--- src/rtl/sva_stim_pkg.sv ---
// Shared types for the SVA stimulus player: verdict codes, FSM states and the
// stored vector format.
package sva_stim_pkg;

  typedef enum logic [1:0] {
    NONE = 2'd0,
    SUCC = 2'd1,
    FAIL = 2'd2,
    LAZY = 2'd3
  } exp_code_t;

  typedef enum logic [1:0] {
    IDLE,
    PRERST,
    RUN,
    FINISH
  } player_state_t;

  typedef struct packed {
    logic      a;
    exp_code_t exp;
  } vec_t;

  localparam logic [15:0] CNT_MAX = 16'hFFFF;

  // A failing verdict outranks a success, which outranks a lazy success.
  function automatic exp_code_t observed_code(input logic succ,
                                              input logic fail,
                                              input logic lazy_succ);
    if (fail)           return FAIL;
    else if (succ)      return SUCC;
    else if (lazy_succ) return LAZY;
    else                return NONE;
  endfunction

endpackage

--- src/rtl/sva_vec_mem.sv ---
// Vector store for the stimulus player: one {a, expected verdict} entry per
// user-clock period, synchronous write and combinational read.
module sva_vec_mem
  import sva_stim_pkg::*;
#(
  parameter  int DEPTH  = 16,
  localparam int ADDR_W = $clog2(DEPTH)
) (
  input  logic              sys_clk,
  input  logic              wr_en,
  input  logic [ADDR_W-1:0] wr_addr,
  input  vec_t              wr_data,
  input  logic [ADDR_W-1:0] rd_addr,
  output vec_t              rd_data
);

  vec_t mem [DEPTH];

  always_ff @(posedge sys_clk) begin
    if (wr_en) mem[wr_addr] <= wr_data;
  end

  assign rd_data = mem[rd_addr];

endmodule

--- src/rtl/sva_stim_player.sv ---
// Drives gclk/grst/a into a single-signal SVA checker from a programmed vector
// list and scores the checker's verdicts against per-vector expectations.
module sva_stim_player
  import sva_stim_pkg::*;
#(
  parameter  int DEPTH  = 16,
  parameter  int DIV    = 4,
  localparam int ADDR_W = $clog2(DEPTH)
) (
  input  logic              sys_clk,
  input  logic              sys_rst_n,
  input  logic              wr_en,
  input  logic [ADDR_W-1:0] wr_addr,
  input  logic              wr_a,
  input  logic [1:0]        wr_exp,
  input  logic              start,
  input  logic [ADDR_W:0]   len,
  input  logic              succ,
  input  logic              fail,
  input  logic              lazy_succ,
  output logic              gclk,
  output logic              grst,
  output logic              a,
  output logic              busy,
  output logic              done,
  output logic [15:0]       pass_cnt,
  output logic [15:0]       err_cnt,
  output logic              mismatch
);

  localparam int              PH_W    = $clog2(2 * DIV);
  localparam logic [PH_W-1:0] PH_LAST = PH_W'(2 * DIV - 1);
  localparam logic [PH_W-1:0] PH_FALL = PH_W'(DIV);
  localparam logic [ADDR_W:0] LEN_MAX = (ADDR_W + 1)'(DEPTH);

  player_state_t     state;
  logic [PH_W-1:0]   phase;
  logic              prst_prd;
  logic [ADDR_W:0]   k;
  logic [ADDR_W:0]   len_q;

  logic [PH_W-1:0]   phase_nxt;
  logic              period_end;
  logic              fall_next;
  logic              gclk_nxt;
  logic [ADDR_W:0]   k_next;
  logic              last_vec;
  logic              load_next;
  logic [ADDR_W:0]   len_clamped;
  logic [ADDR_W-1:0] rd_addr;
  vec_t              rd_data;
  vec_t              mem_wr_data;
  exp_code_t         obs;
  logic              cmp_en;
  logic              cmp_hit;

  assign mem_wr_data = '{a: wr_a, exp: exp_code_t'(wr_exp)};

  sva_vec_mem #(.DEPTH(DEPTH)) u_mem (
    .sys_clk (sys_clk),
    .wr_en   (wr_en && !busy),
    .wr_addr (wr_addr),
    .wr_data (mem_wr_data),
    .rd_addr (rd_addr),
    .rd_data (rd_data)
  );

  // The single read port serves the next vector's 'a' at the falling-edge
  // cycle and the current vector's expectation at the sampling cycle.
  always_comb begin
    period_end  = (phase == PH_LAST);
    phase_nxt   = period_end ? '0 : phase + PH_W'(1);
    fall_next   = (phase_nxt == PH_FALL);
    gclk_nxt    = (phase_nxt < PH_FALL);
    k_next      = (state == PRERST) ? '0 : k + (ADDR_W + 1)'(1);
    last_vec    = (k == len_q - (ADDR_W + 1)'(1));
    load_next   = (state == PRERST) ? (prst_prd && len_q != '0) : (k_next < len_q);
    len_clamped = (len > LEN_MAX) ? LEN_MAX : len;
    rd_addr     = period_end ? k[ADDR_W-1:0] : k_next[ADDR_W-1:0];
    obs         = observed_code(succ, fail, lazy_succ);
    cmp_en      = (state == RUN) && period_end && (rd_data.exp != NONE);
    cmp_hit     = (obs == rd_data.exp);
  end

  always_ff @(posedge sys_clk or negedge sys_rst_n) begin
    if (!sys_rst_n) begin
      state    <= IDLE;
      phase    <= '0;
      prst_prd <= 1'b0;
      k        <= '0;
      len_q    <= '0;
      gclk     <= 1'b0;
      grst     <= 1'b1;
      a        <= 1'b0;
      busy     <= 1'b0;
      done     <= 1'b0;
      pass_cnt <= '0;
      err_cnt  <= '0;
      mismatch <= 1'b0;
    end else begin
      done <= 1'b0;
      case (state)
        IDLE: begin
          if (start) begin
            state    <= PRERST;
            phase    <= '0;
            prst_prd <= 1'b0;
            k        <= '0;
            len_q    <= len_clamped;
            gclk     <= 1'b1;
            grst     <= 1'b1;
            a        <= 1'b0;
            busy     <= 1'b1;
            pass_cnt <= '0;
            err_cnt  <= '0;
            mismatch <= 1'b0;
          end
        end
        PRERST: begin
          phase <= phase_nxt;
          gclk  <= gclk_nxt;
          // Release the checker half a period before the first scored edge.
          if (fall_next && load_next) begin
            grst <= 1'b0;
            a    <= rd_data.a;
          end
          if (period_end) begin
            if (!prst_prd) begin
              prst_prd <= 1'b1;
            end else if (len_q != '0) begin
              state <= RUN;
            end else begin
              state <= FINISH;
              done  <= 1'b1;
              gclk  <= 1'b0;
            end
          end
        end
        RUN: begin
          phase <= phase_nxt;
          gclk  <= gclk_nxt;
          if (fall_next && load_next) a <= rd_data.a;
          if (cmp_en) begin
            if (cmp_hit) begin
              if (pass_cnt != CNT_MAX) pass_cnt <= pass_cnt + 16'd1;
            end else begin
              if (err_cnt != CNT_MAX) err_cnt <= err_cnt + 16'd1;
              mismatch <= 1'b1;
            end
          end
          if (period_end) begin
            if (last_vec) begin
              state <= FINISH;
              done  <= 1'b1;
              gclk  <= 1'b0;
              grst  <= 1'b1;
              a     <= 1'b0;
            end else begin
              k <= k + (ADDR_W + 1)'(1);
            end
          end
        end
        FINISH: begin
          state <= IDLE;
          busy  <= 1'b0;
          gclk  <= 1'b0;
          grst  <= 1'b1;
          a     <= 1'b0;
        end
        default: state <= IDLE;
      endcase
    end
  end

endmodule
--- config.mk ---
export PLATFORM = ihp-sg13g2
export DESIGN_NAME = sva_stim_player
export DESIGN_NICKNAME = d
export VERILOG_FILES = /design/src/rtl/sva_stim_pkg.sv /design/src/rtl/sva_vec_mem.sv /design/src/rtl/sva_stim_player.sv
export SDC_FILE = /design/constraint.sdc
export NUM_CORES = 1
export LEC_CHECK = 0
export BUFFER_PORTS_ARGS = -buffer_cell sg13g2_buf_2
export CORE_AREA = 18 18 158 161
export CTS_CLUSTER_SIZE = 6
export DETAILED_ROUTE_END_ITERATION = 8
export DIE_AREA = 0 0 176 179
export MAX_ROUTING_LAYER = Metal4
export PLACE_DENSITY = 0.88
export SKIP_CTS_REPAIR_TIMING = 1
export SLEW_MARGIN = 20
export SYNTH_ARGS = -nofsm -noshare
export SYNTH_HDL_FRONTEND = slang
export SYNTH_SLANG_ARGS = --single-unit
--- constraint.sdc ---
create_clock -name sys_clk -period 3 [get_ports sys_clk]
set_clock_uncertainty 0.2 [all_clocks]
set_input_delay 0.3 -clock sys_clk [delete_from_list [all_inputs] [get_ports sys_clk]]
set_output_delay 0.3 -clock sys_clk [all_outputs]
set_load 0.01 [all_outputs]
==> results of run 1 <==
==> cell type report <==
type	instances	area (µm²)
clock inverters	10	54.4
flip-flops and latches	102	5000
tie cells	48	348
inverters	32	176
fillers	904	6560
multi-input cells	505	5620
clock buffers	17	749
repair buffers	121	1040
==> report_power, final <==
group | switching (µW) | total (µW) | internal [µW]
clock | 408 | 1220 | 808
combinational | 593 | 1110 | 518
sequential | 187 | 2490 | 2310
==> sequential cells by signal (all words and copies together), names as in the netlist <==
register	cells
a	1
k	5
done	1
state	2
busy	1
gclk	1
phase	3
u_mem.mem	48
mismatch	1
prst_prd	1
len_q	5
pass_cnt	16
grst	1
err_cnt	16
==> worst max-delay path: stages, from the launching register on <==
cell and delay [ns]:
dfrbpq_1 0.23, nand3_1 0.11, buf_1 0.17, buf_1 0.20, nor2_2 0.12, o21ai_1 0.13
nand4_1 0.23, mux2_1 0.19, nor4_1 0.16, nor3_1 0.13, nand4_1 0.08, buf_2 0.09
and2_1 0.12, buf_1 0.16, buf_1 0.16, a21o_1 0.13
==> cells in the final DEF (no fill, tap or decap), drive strengths merged <==
cell type | netlist | routed
a21o | 29 | 29
a21oi | 38 | 38
a221oi | 9 | 9
a22oi | 20 | 20
and2 | 26 | 26
and3 | 6 | 6
and4 | 6 | 6
buf | 51 | 132
dfrbpq | 102 | 102
dlygate4sd3 | 0 | 6
inv | 32 | 42
mux2 | 63 | 63
mux4 | 6 | 6
nand2 | 49 | 49
nand2b | 24 | 24
nand3 | 31 | 31
nand3b | 12 | 12
nand4 | 11 | 11
nor2 | 38 | 38
nor2b | 27 | 27
nor3 | 21 | 21
nor4 | 5 | 5
o21ai | 61 | 61
or2 | 8 | 8
or3 | 1 | 1
or4 | 2 | 2
tiehi | 1 | 48
xnor2 | 5 | 5
xor2 | 7 | 7
==> per-layer routing <==
layer / vias to the layer above / wire length, µm / part of all wire [%]
Metal4: 0 / 1330 / 6.1
Metal2: 2470 / 11400 / 52
Metal5: - / 0 / 0
Metal1: 2751 / - / -
Metal3: 256 / 9030 / 41
==> logic make-up after synthesis <==
group	Yosys count	share of synthesized area [%]
compound gates	157	14.3
xor+xnor	12	1.54
mux	69	12.1
flops	102	44.1
buf+inv	83	6.31
other cells	1	0.0640
simple gates	267	21.6
==> through the flow <==
step                instances  area (µm²)
floorplan                 738       11700
global placement          800       12100
detailed placement        800       12100
CTS                       827       12900
global route              835       13000
finish                    835       13000
==> path summary, 6_finish.rpt <==
| check | end | cells past startpoint | slack, ns |
|---|---|---|---|
| worst min register to register | grst | 2 | 0.09 |
| max in group asynchronous | phase[2] | 4 | 1.85 |
| worst max register to register | pass_cnt[11] | 15 | 0.27 |
| min in group asynchronous | err_cnt[11] | 1 | 0.04 |
| worst min-delay path | u_mem.mem[9][1] | 2 | 0.006 |
| worst max-delay path | pass_cnt[11] | 15 | 0.27 |
==> run metrics, run 1 <==
status=finished, violations left; failing checks=fanout limit; Hold Crit Start=wr_exp[1]; crit path launch=phase[2]; Hold Slack=0.00602 ns; Max Cap Violations=0; Tcrit/Tclk final=91.1%; pre-CTS WS=0.285 ns; Max Freq=366 MHz; Final Hold Fails=0; Layout area overhead=14.5%; Setup Viol. Count Final=0; grt Metal2 use=25.3%; Post-DP HPWL=16.8 mm; # DRC=0; Setup WS post-layout=0.267 ns; Routed WL per cell=26.1 µm; Worst-Margin Slew=0.444 ns; Die X-Extent=176 µm; initial core utilization=58.0%; crit path time final=2.73 ns; Worst Hold Class=in -> reg; Metal3 Use GR=13.5%; drt initial violations=354; cts bufs inserted=17; setup_tns=0 ns; Clock transition at path regs=0.03 ns; Post-Syn Area=11300 µm²; clock sink count=102; Metal4 usage=0.484%; max_slew headroom=82.3%; Max VDD drop=3180 µV; total power=4820 µW; chip height=179 µm; vias in the first global route=5386; first-pass GRT wire length=34.7 mm; top-area cell type share of the netlist area=44.1%; sequential area share after synthesis=44.1%; core area=19500 µm²; final global-route overflow total=0; drt pass-1 iters=5; warnings from Yosys=1; RSZ-0062 raised after global routing=no; Pleak=0.498 µW; top-count cell post-synth=dfrbpq_1; TritonCTS clock tree=built; gr busiest metal=Metal2; largest net degree at the start of global routing=17; CP Data Arrival Time=2.71 ns; fraction of layout cells with a size suffix above 1=10.4%; Primary FF master, synth=dfrbpq_1; Vias=5477; Cell Rows=37; final wirelength=21.8 mm; worst reg2reg startpoint=phase[2]; max-fanout violation count=1; Antenna diodes=0; deepest clock path buffer count=2; PwrDens=372 nW/µm²; CP Data Required Time=2.97 ns; Die ar.=31500 µm²; CP max FO=8; routability cong.=0.621; startpoint types=flip-flop; #FFs+latches synth=102; ranking of synthesized cells by area=dfrbpq_1 44%, mux2_1 10%, o21ai_1 4.9%, a21o_1 3.3%, nand2_1 3.1%; CP Class=reg -> reg; Post-synth top cells=102 x dfrbpq_1, 63 x mux2_1, 61 x o21ai_1; Slew Limit Fails=0; Via density=6.56; CTS root buffer=buf_8; synthesized area per cell=16.4 µm²; Final Util=66.4%; worst-skew pair later-pin latency=0.30 ns; H-Tree Depth=4; Post-Syn Instances=691; crit end category=flip-flop; antenna violations before repair=0; gr usage total=13.1%; Port Buf Inserts=56; Unique masters post-synth=37; DRT antenna net count=0; Tapcells=0; fin nets=846; area leader, netlist=dfrbpq_1; num ports=57
No activity file was read; power rests on OpenSTA's default activity.
==> inputs of run 2 (changes only) <==
PLACE_DENSITY = 0.78   (was 0.88)
==> run 2 against run 1 <==
Effect of this change:
- the run still ends with fanout limit unresolved
- worst setup slack better by 0.022 ns
- sequential share of layout area grew 0.21 points
- non-clock buffer count decreased by 6
- critical path depth fell by 4
- critical path type unchanged
- core utilization down 0.35 points
- total power decreased by 0.79%
- final cell count down 0.72%
- worst hold slack gained 0.0052 ns
- sequential cell count stayed put
- via count fell by 0.33%
==> run metrics, run 2 (synthesis gave the netlist of run 1 again) <==
status=finished, violations left; failing checks=fanout limit; total power=4790 µW; Final Util=66.1%; startpoint types=flip-flop; drt initial violations=343; Fill cells=930; Antenna diodes=0; Max VDD drop=6050 µV; gr usage total=12.7%; Hold Slack=0.0113 ns; Post-DP HPWL=16.3 mm; drt pass-1 iters=5; Routed WL per cell=25.3 µm; vias in the first global route=5352; crit end category=flip-flop; Max Cap Violations=0; routability cong.=0.624; Setup Viol. Count Final=0; Sequential Area=5000 µm²; Via density=6.59; Tapcells=0; Die X-Extent=176 µm; Pleak=0.495 µW; Max Freq=369 MHz; Layout area overhead=13.9%; wire length on Metal4=1.14 mm; CP Data Arrival Time=2.70 ns; num ports=57; most frequent cells in the layout=102 x dfrbpq_1, 63 x mux2_1, 61 x o21ai_1; max_slew headroom=81.7%; max-fanout violation count=1; Cell Rows=37; final wirelength=21.0 mm; Setup WS post-layout=0.290 ns; Tcrit/Tclk final=90.3%; H-Tree Depth=4; fraction of layout cells with a size suffix above 1=10.1%; # DRC=0; register name with the most flops=u_mem.mem; final global-route overflow total=0; cts bufs inserted=17; first-pass GRT wire length=33.4 mm; Port Buf Inserts=56; chip height=179 µm; CP Class=reg -> reg; Clock transition at path regs=0.03 ns; DRT antenna net count=0; Final Hold Fails=0; area of the multi-input gates=5610 µm²; max reg flops=48; Metal2 Wirelength=10.9 mm; initial core utilization=58.0%; Die ar.=31500 µm²; largest net degree at the start of global routing=17; crit path time final=2.71 ns; fin nets=840; Reg2Reg Depth=11; Worst Hold Class=in -> reg; Slew Limit Fails=0; most common cell after layout, fill and taps aside=dfrbpq_1; pre-CTS WS=0.326 ns; hold depth=2; Regs by FF count=u_mem.mem: 48 flops, err_cnt: 16 flops, pass_cnt: 16 flops; top routing layer in use=Metal4; core area=19500 µm²; clock sink count=102; TritonCTS clock tree=built; PwrDens=371 nW/µm²; worst-skew pair later-pin latency=0.29 ns; Vias=5459; antenna violations before repair=0; setup_tns=0 ns; deepest clock path buffer count=2; CTS root buffer=buf_8; WL Metal3=8.93 mm; CP max FO=8; CP Data Required Time=2.98 ns; RSZ-0062 raised after global routing=no; Worst-Margin Slew=0.459 ns
-- run 2: cell types whose count changed in the layout (fill, tap and decap cells not counted), sizes merged --
cell         previous run  this run
buf                   132       128
dlygate4sd3             6         4
-- run 2: final cells by class --
type | instances | area share [%]
Clock buffer | 17 | 5.80
Clock inverter | 10 | 0.422
Inverter | 32 | 1.36
Multi-Input combinational cell | 505 | 43.5
Sequential cell | 102 | 38.7
Tie cell | 48 | 2.70
Timing Repair Buffer | 115 | 7.53
-- run 2: metal layers --
layer / track usage, % / vias to the layer above
Metal5: - / -
Metal4: 0.513 / 0
Metal3: 13.2 / 235
Metal2: 24.1 / 2495
Metal1: - / 2729
-- run 2: where the power goes --
part | switching (µW) | internal [µW] | total (µW)
logic | 582 | 514 | 1100
clock network | 395 | 808 | 1200
registers | 178 | 2310 | 2490
total | 1160 | 3630 | 4790
-- run 2: stage by stage --
stage,cells,instance area [µm²]
floorplan,738,11700
global placement,798,12000
detailed placement,798,12000
CTS,825,12800
global route,829,12900
finish,829,12900
-- run 2: worst max-delay path, cell delays in order (launching register included) --
cell and delay (ns):
dfrbpq_1 0.24, nor2b_1 0.32, nor2_2 0.14, a22oi_1 0.32
o21ai_1 0.10, a21oi_1 0.17, xnor2_1 0.11, o21ai_1 0.22
nand4_1 0.24, and2_1 0.20, buf_1 0.18, a21o_1 0.15
-- run 2: final timing paths --
check,end,start,slack [ns]
worst max register to register,pass_cnt[5],state[0],0.29
max in group asynchronous,pass_cnt[5],sys_rst_n,1.84
worst min register to register,grst,grst,0.09
min in group asynchronous,len_q[4],sys_rst_n,0.19
worst max-delay path,pass_cnt[5],state[0],0.29
worst min-delay path,u_mem.mem[5][2],wr_a,0.01
==> inputs of run 3 (changes only) <==
REMOVE_ABC_BUFFERS = 1   (was not set)
==> run 3 against run 2 <==
Effect of this change:
- the run still ends with fanout limit unresolved
- combinational power hardly changed
- die area stayed put
- total power is 0.63% higher
- global-route usage is 0.57 points higher
- first-iteration DRC count is 8.5% lower
- sequential power hardly changed
- critical endpoint is now pass_cnt[13]
==> run metrics, run 3 (synthesis gave the netlist of run 1 again) <==
status=finished, violations left; failing checks=fanout limit; Post-DP HPWL=16.8 mm; Tcrit/Tclk final=91.7%; Setup Viol. Count Final=0; Slew Limit Fails=0; RSZ-0062 raised after global routing=no; TritonCTS clock tree=built; Top delay family on crit path=simple AND/OR/NAND/NOR gates; CP Class=reg -> reg; Net Sw Frac=24.6%; share of power burned in registers=51.7%; Vias=5489; Die X-Extent=176 µm; final global-route overflow total=0; drt pass-1 iters=5; antenna violations before repair=0; most common cell after layout, fill and taps aside=dfrbpq_1; Max Cap Violations=0; max-fanout violation count=1; final wirelength=21.6 mm; CP max stage delay=0.30 ns; clock sink count=102; WL Metal3=8.89 mm; gr usage total=13.2%; fin nets=843; Clock transition at path regs=0.03 ns; most frequent CP cell=buf_1; Worst path slowest cell=nand3_1; first-pass GRT wire length=34.8 mm; top routing layer in use=Metal4; startpoint types=flip-flop; routability cong.=0.579; Worst path depth=13; CP Data Arrival Time=2.73 ns; register name with the most flops=u_mem.mem; Final Hold Fails=0; max reg flops=48; CP Data Required Time=2.98 ns; num ports=57; Reg2Reg Depth=13; crit path time final=2.75 ns; design area=12900 µm²; Regs by FF count=u_mem.mem: 48 flops, err_cnt: 16 flops, pass_cnt: 16 flops; Tapcells=0; core area=19500 µm²; Placed Instance Area=12100 µm²; largest net degree at the start of global routing=17; Max VDD drop=11800 µV; Metal2 Wirelength=11.7 mm; chip height=179 µm; fraction of layout cells with a size suffix above 1=10.2%; crit end category=flip-flop; Pleak=0.488 µW; initial core utilization=58.0%; H-Tree Depth=4; setup_tns=0 ns; CP max FO=8; critical path cell sequence=nand3_1, buf_1, buf_1, nor2_2, o21ai_1, nand3_1, a21oi_1, xnor2_1, o21ai_1, nand4_1, and2_1, buf_1, a21o_1; drt initial violations=314; DRT antenna net count=0; Antenna diodes=0; worst-skew pair later-pin latency=0.30 ns; Routed WL per cell=26.0 µm; CTS root buffer=buf_8; wire length on Metal4=1.09 mm; max_slew headroom=80.0%; PwrDens=373 nW/µm²; Buf/Inv on CP=3; Worst-Margin Slew=0.501 ns; Layout area overhead=14.1%; Die ar.=31500 µm²; Net Sw Power=1180 µW; Port Buf Inserts=56; Clock power frac=25.2%; vias in the first global route=5362; # DRC=0; deepest clock path buffer count=2; P_int=3630 µW; most frequent cells in the layout=102 x dfrbpq_1, 63 x mux2_1, 61 x o21ai_1; cts bufs inserted=17; Fill cells=962; Via density=6.60; Max Freq=363 MHz; Worst Hold Class=in -> async; Cell Rows=37; Comb pwr share=23.1%
==> run 3: cell types whose count changed in the layout (fill, tap and decap cells not counted) <==
cell,before,now
buf_1,55,58
dlygate4sd3_1,4,3
buf_2,56,57
==> run 3: worst paths after layout <==
check / startpoint / end / slack (ns)
worst max-delay path: phase[2] / pass_cnt[13] / 0.25
worst min-delay path: sys_rst_n / len_q[4] / 0.02
worst max register to register: phase[2] / pass_cnt[13] / 0.25
worst min register to register: grst / grst / 0.10
max in group asynchronous: sys_rst_n / err_cnt[13] / 1.80
min in group sys_clk: len[0] / len_q[0] / 0.02
==> run 3: power groups by stage <==
stage	combinational [µW]	sequential (µW)	clock, µW
floorplan	776	2470	0
global placement	1040	2490	0
detailed placement	1080	2500	0
CTS	1090	2490	1240
global route	1230	2520	1290
finish	1110	2490	1220
==> run 3: worst register-to-register path: cells and delay by family, from the launching register on <==
| family | cells | stage delay, ns |
|---|---|---|
| buffers and inverters | 3 | 0.53 |
| AOI/OAI and AO/OA | 4 | 0.58 |
| xor gates and xnor gates | 1 | 0.12 |
| and+or+nand+nor | 5 | 0.97 |
| DFF | 1 | 0.25 |
==> run 3: area by class of cell <==
class                   count  area [µm²]  share of cell area [%]
multi-input cells         505        5610                    43.4
inverters                  32         176                    1.36
flip-flops and latches    102        5000                    38.7
clock buffers              17         749                    5.80
repair buffers            118         987                    7.64
clock inverters            10        54.4                   0.421
tie cells                  48         348                    2.70
==> run 3: metal layers <==
metal   vias to the layer above  global-route usage [%]
Metal5                        -                       -
Metal1                     2748                       -
Metal3                      206                    13.3
Metal4                        0                   0.191
Metal2                     2535                    26.1
==> run 3: through the flow <==
step / util [%] / instances / setup slack [ns] / hold slack [ns] / power (µW)
4_1_cts: 65.9 / 829 / 0.271 / -0.0358 / 4820
3_5_place_dp: 61.8 / 802 / 0.308 / 0.0895 / 3590
5_1_grt: 66.2 / 832 / 0.00592 / 0.00888 / 5030
6_report: 66.2 / 832 / 0.249 / 0.0181 / 4820
2_1_floorplan: - / 687 / 0.271 / 0.0909 / 3240
3_3_place_gp: 61.8 / 802 / 0.403 / 0.0768 / 3530
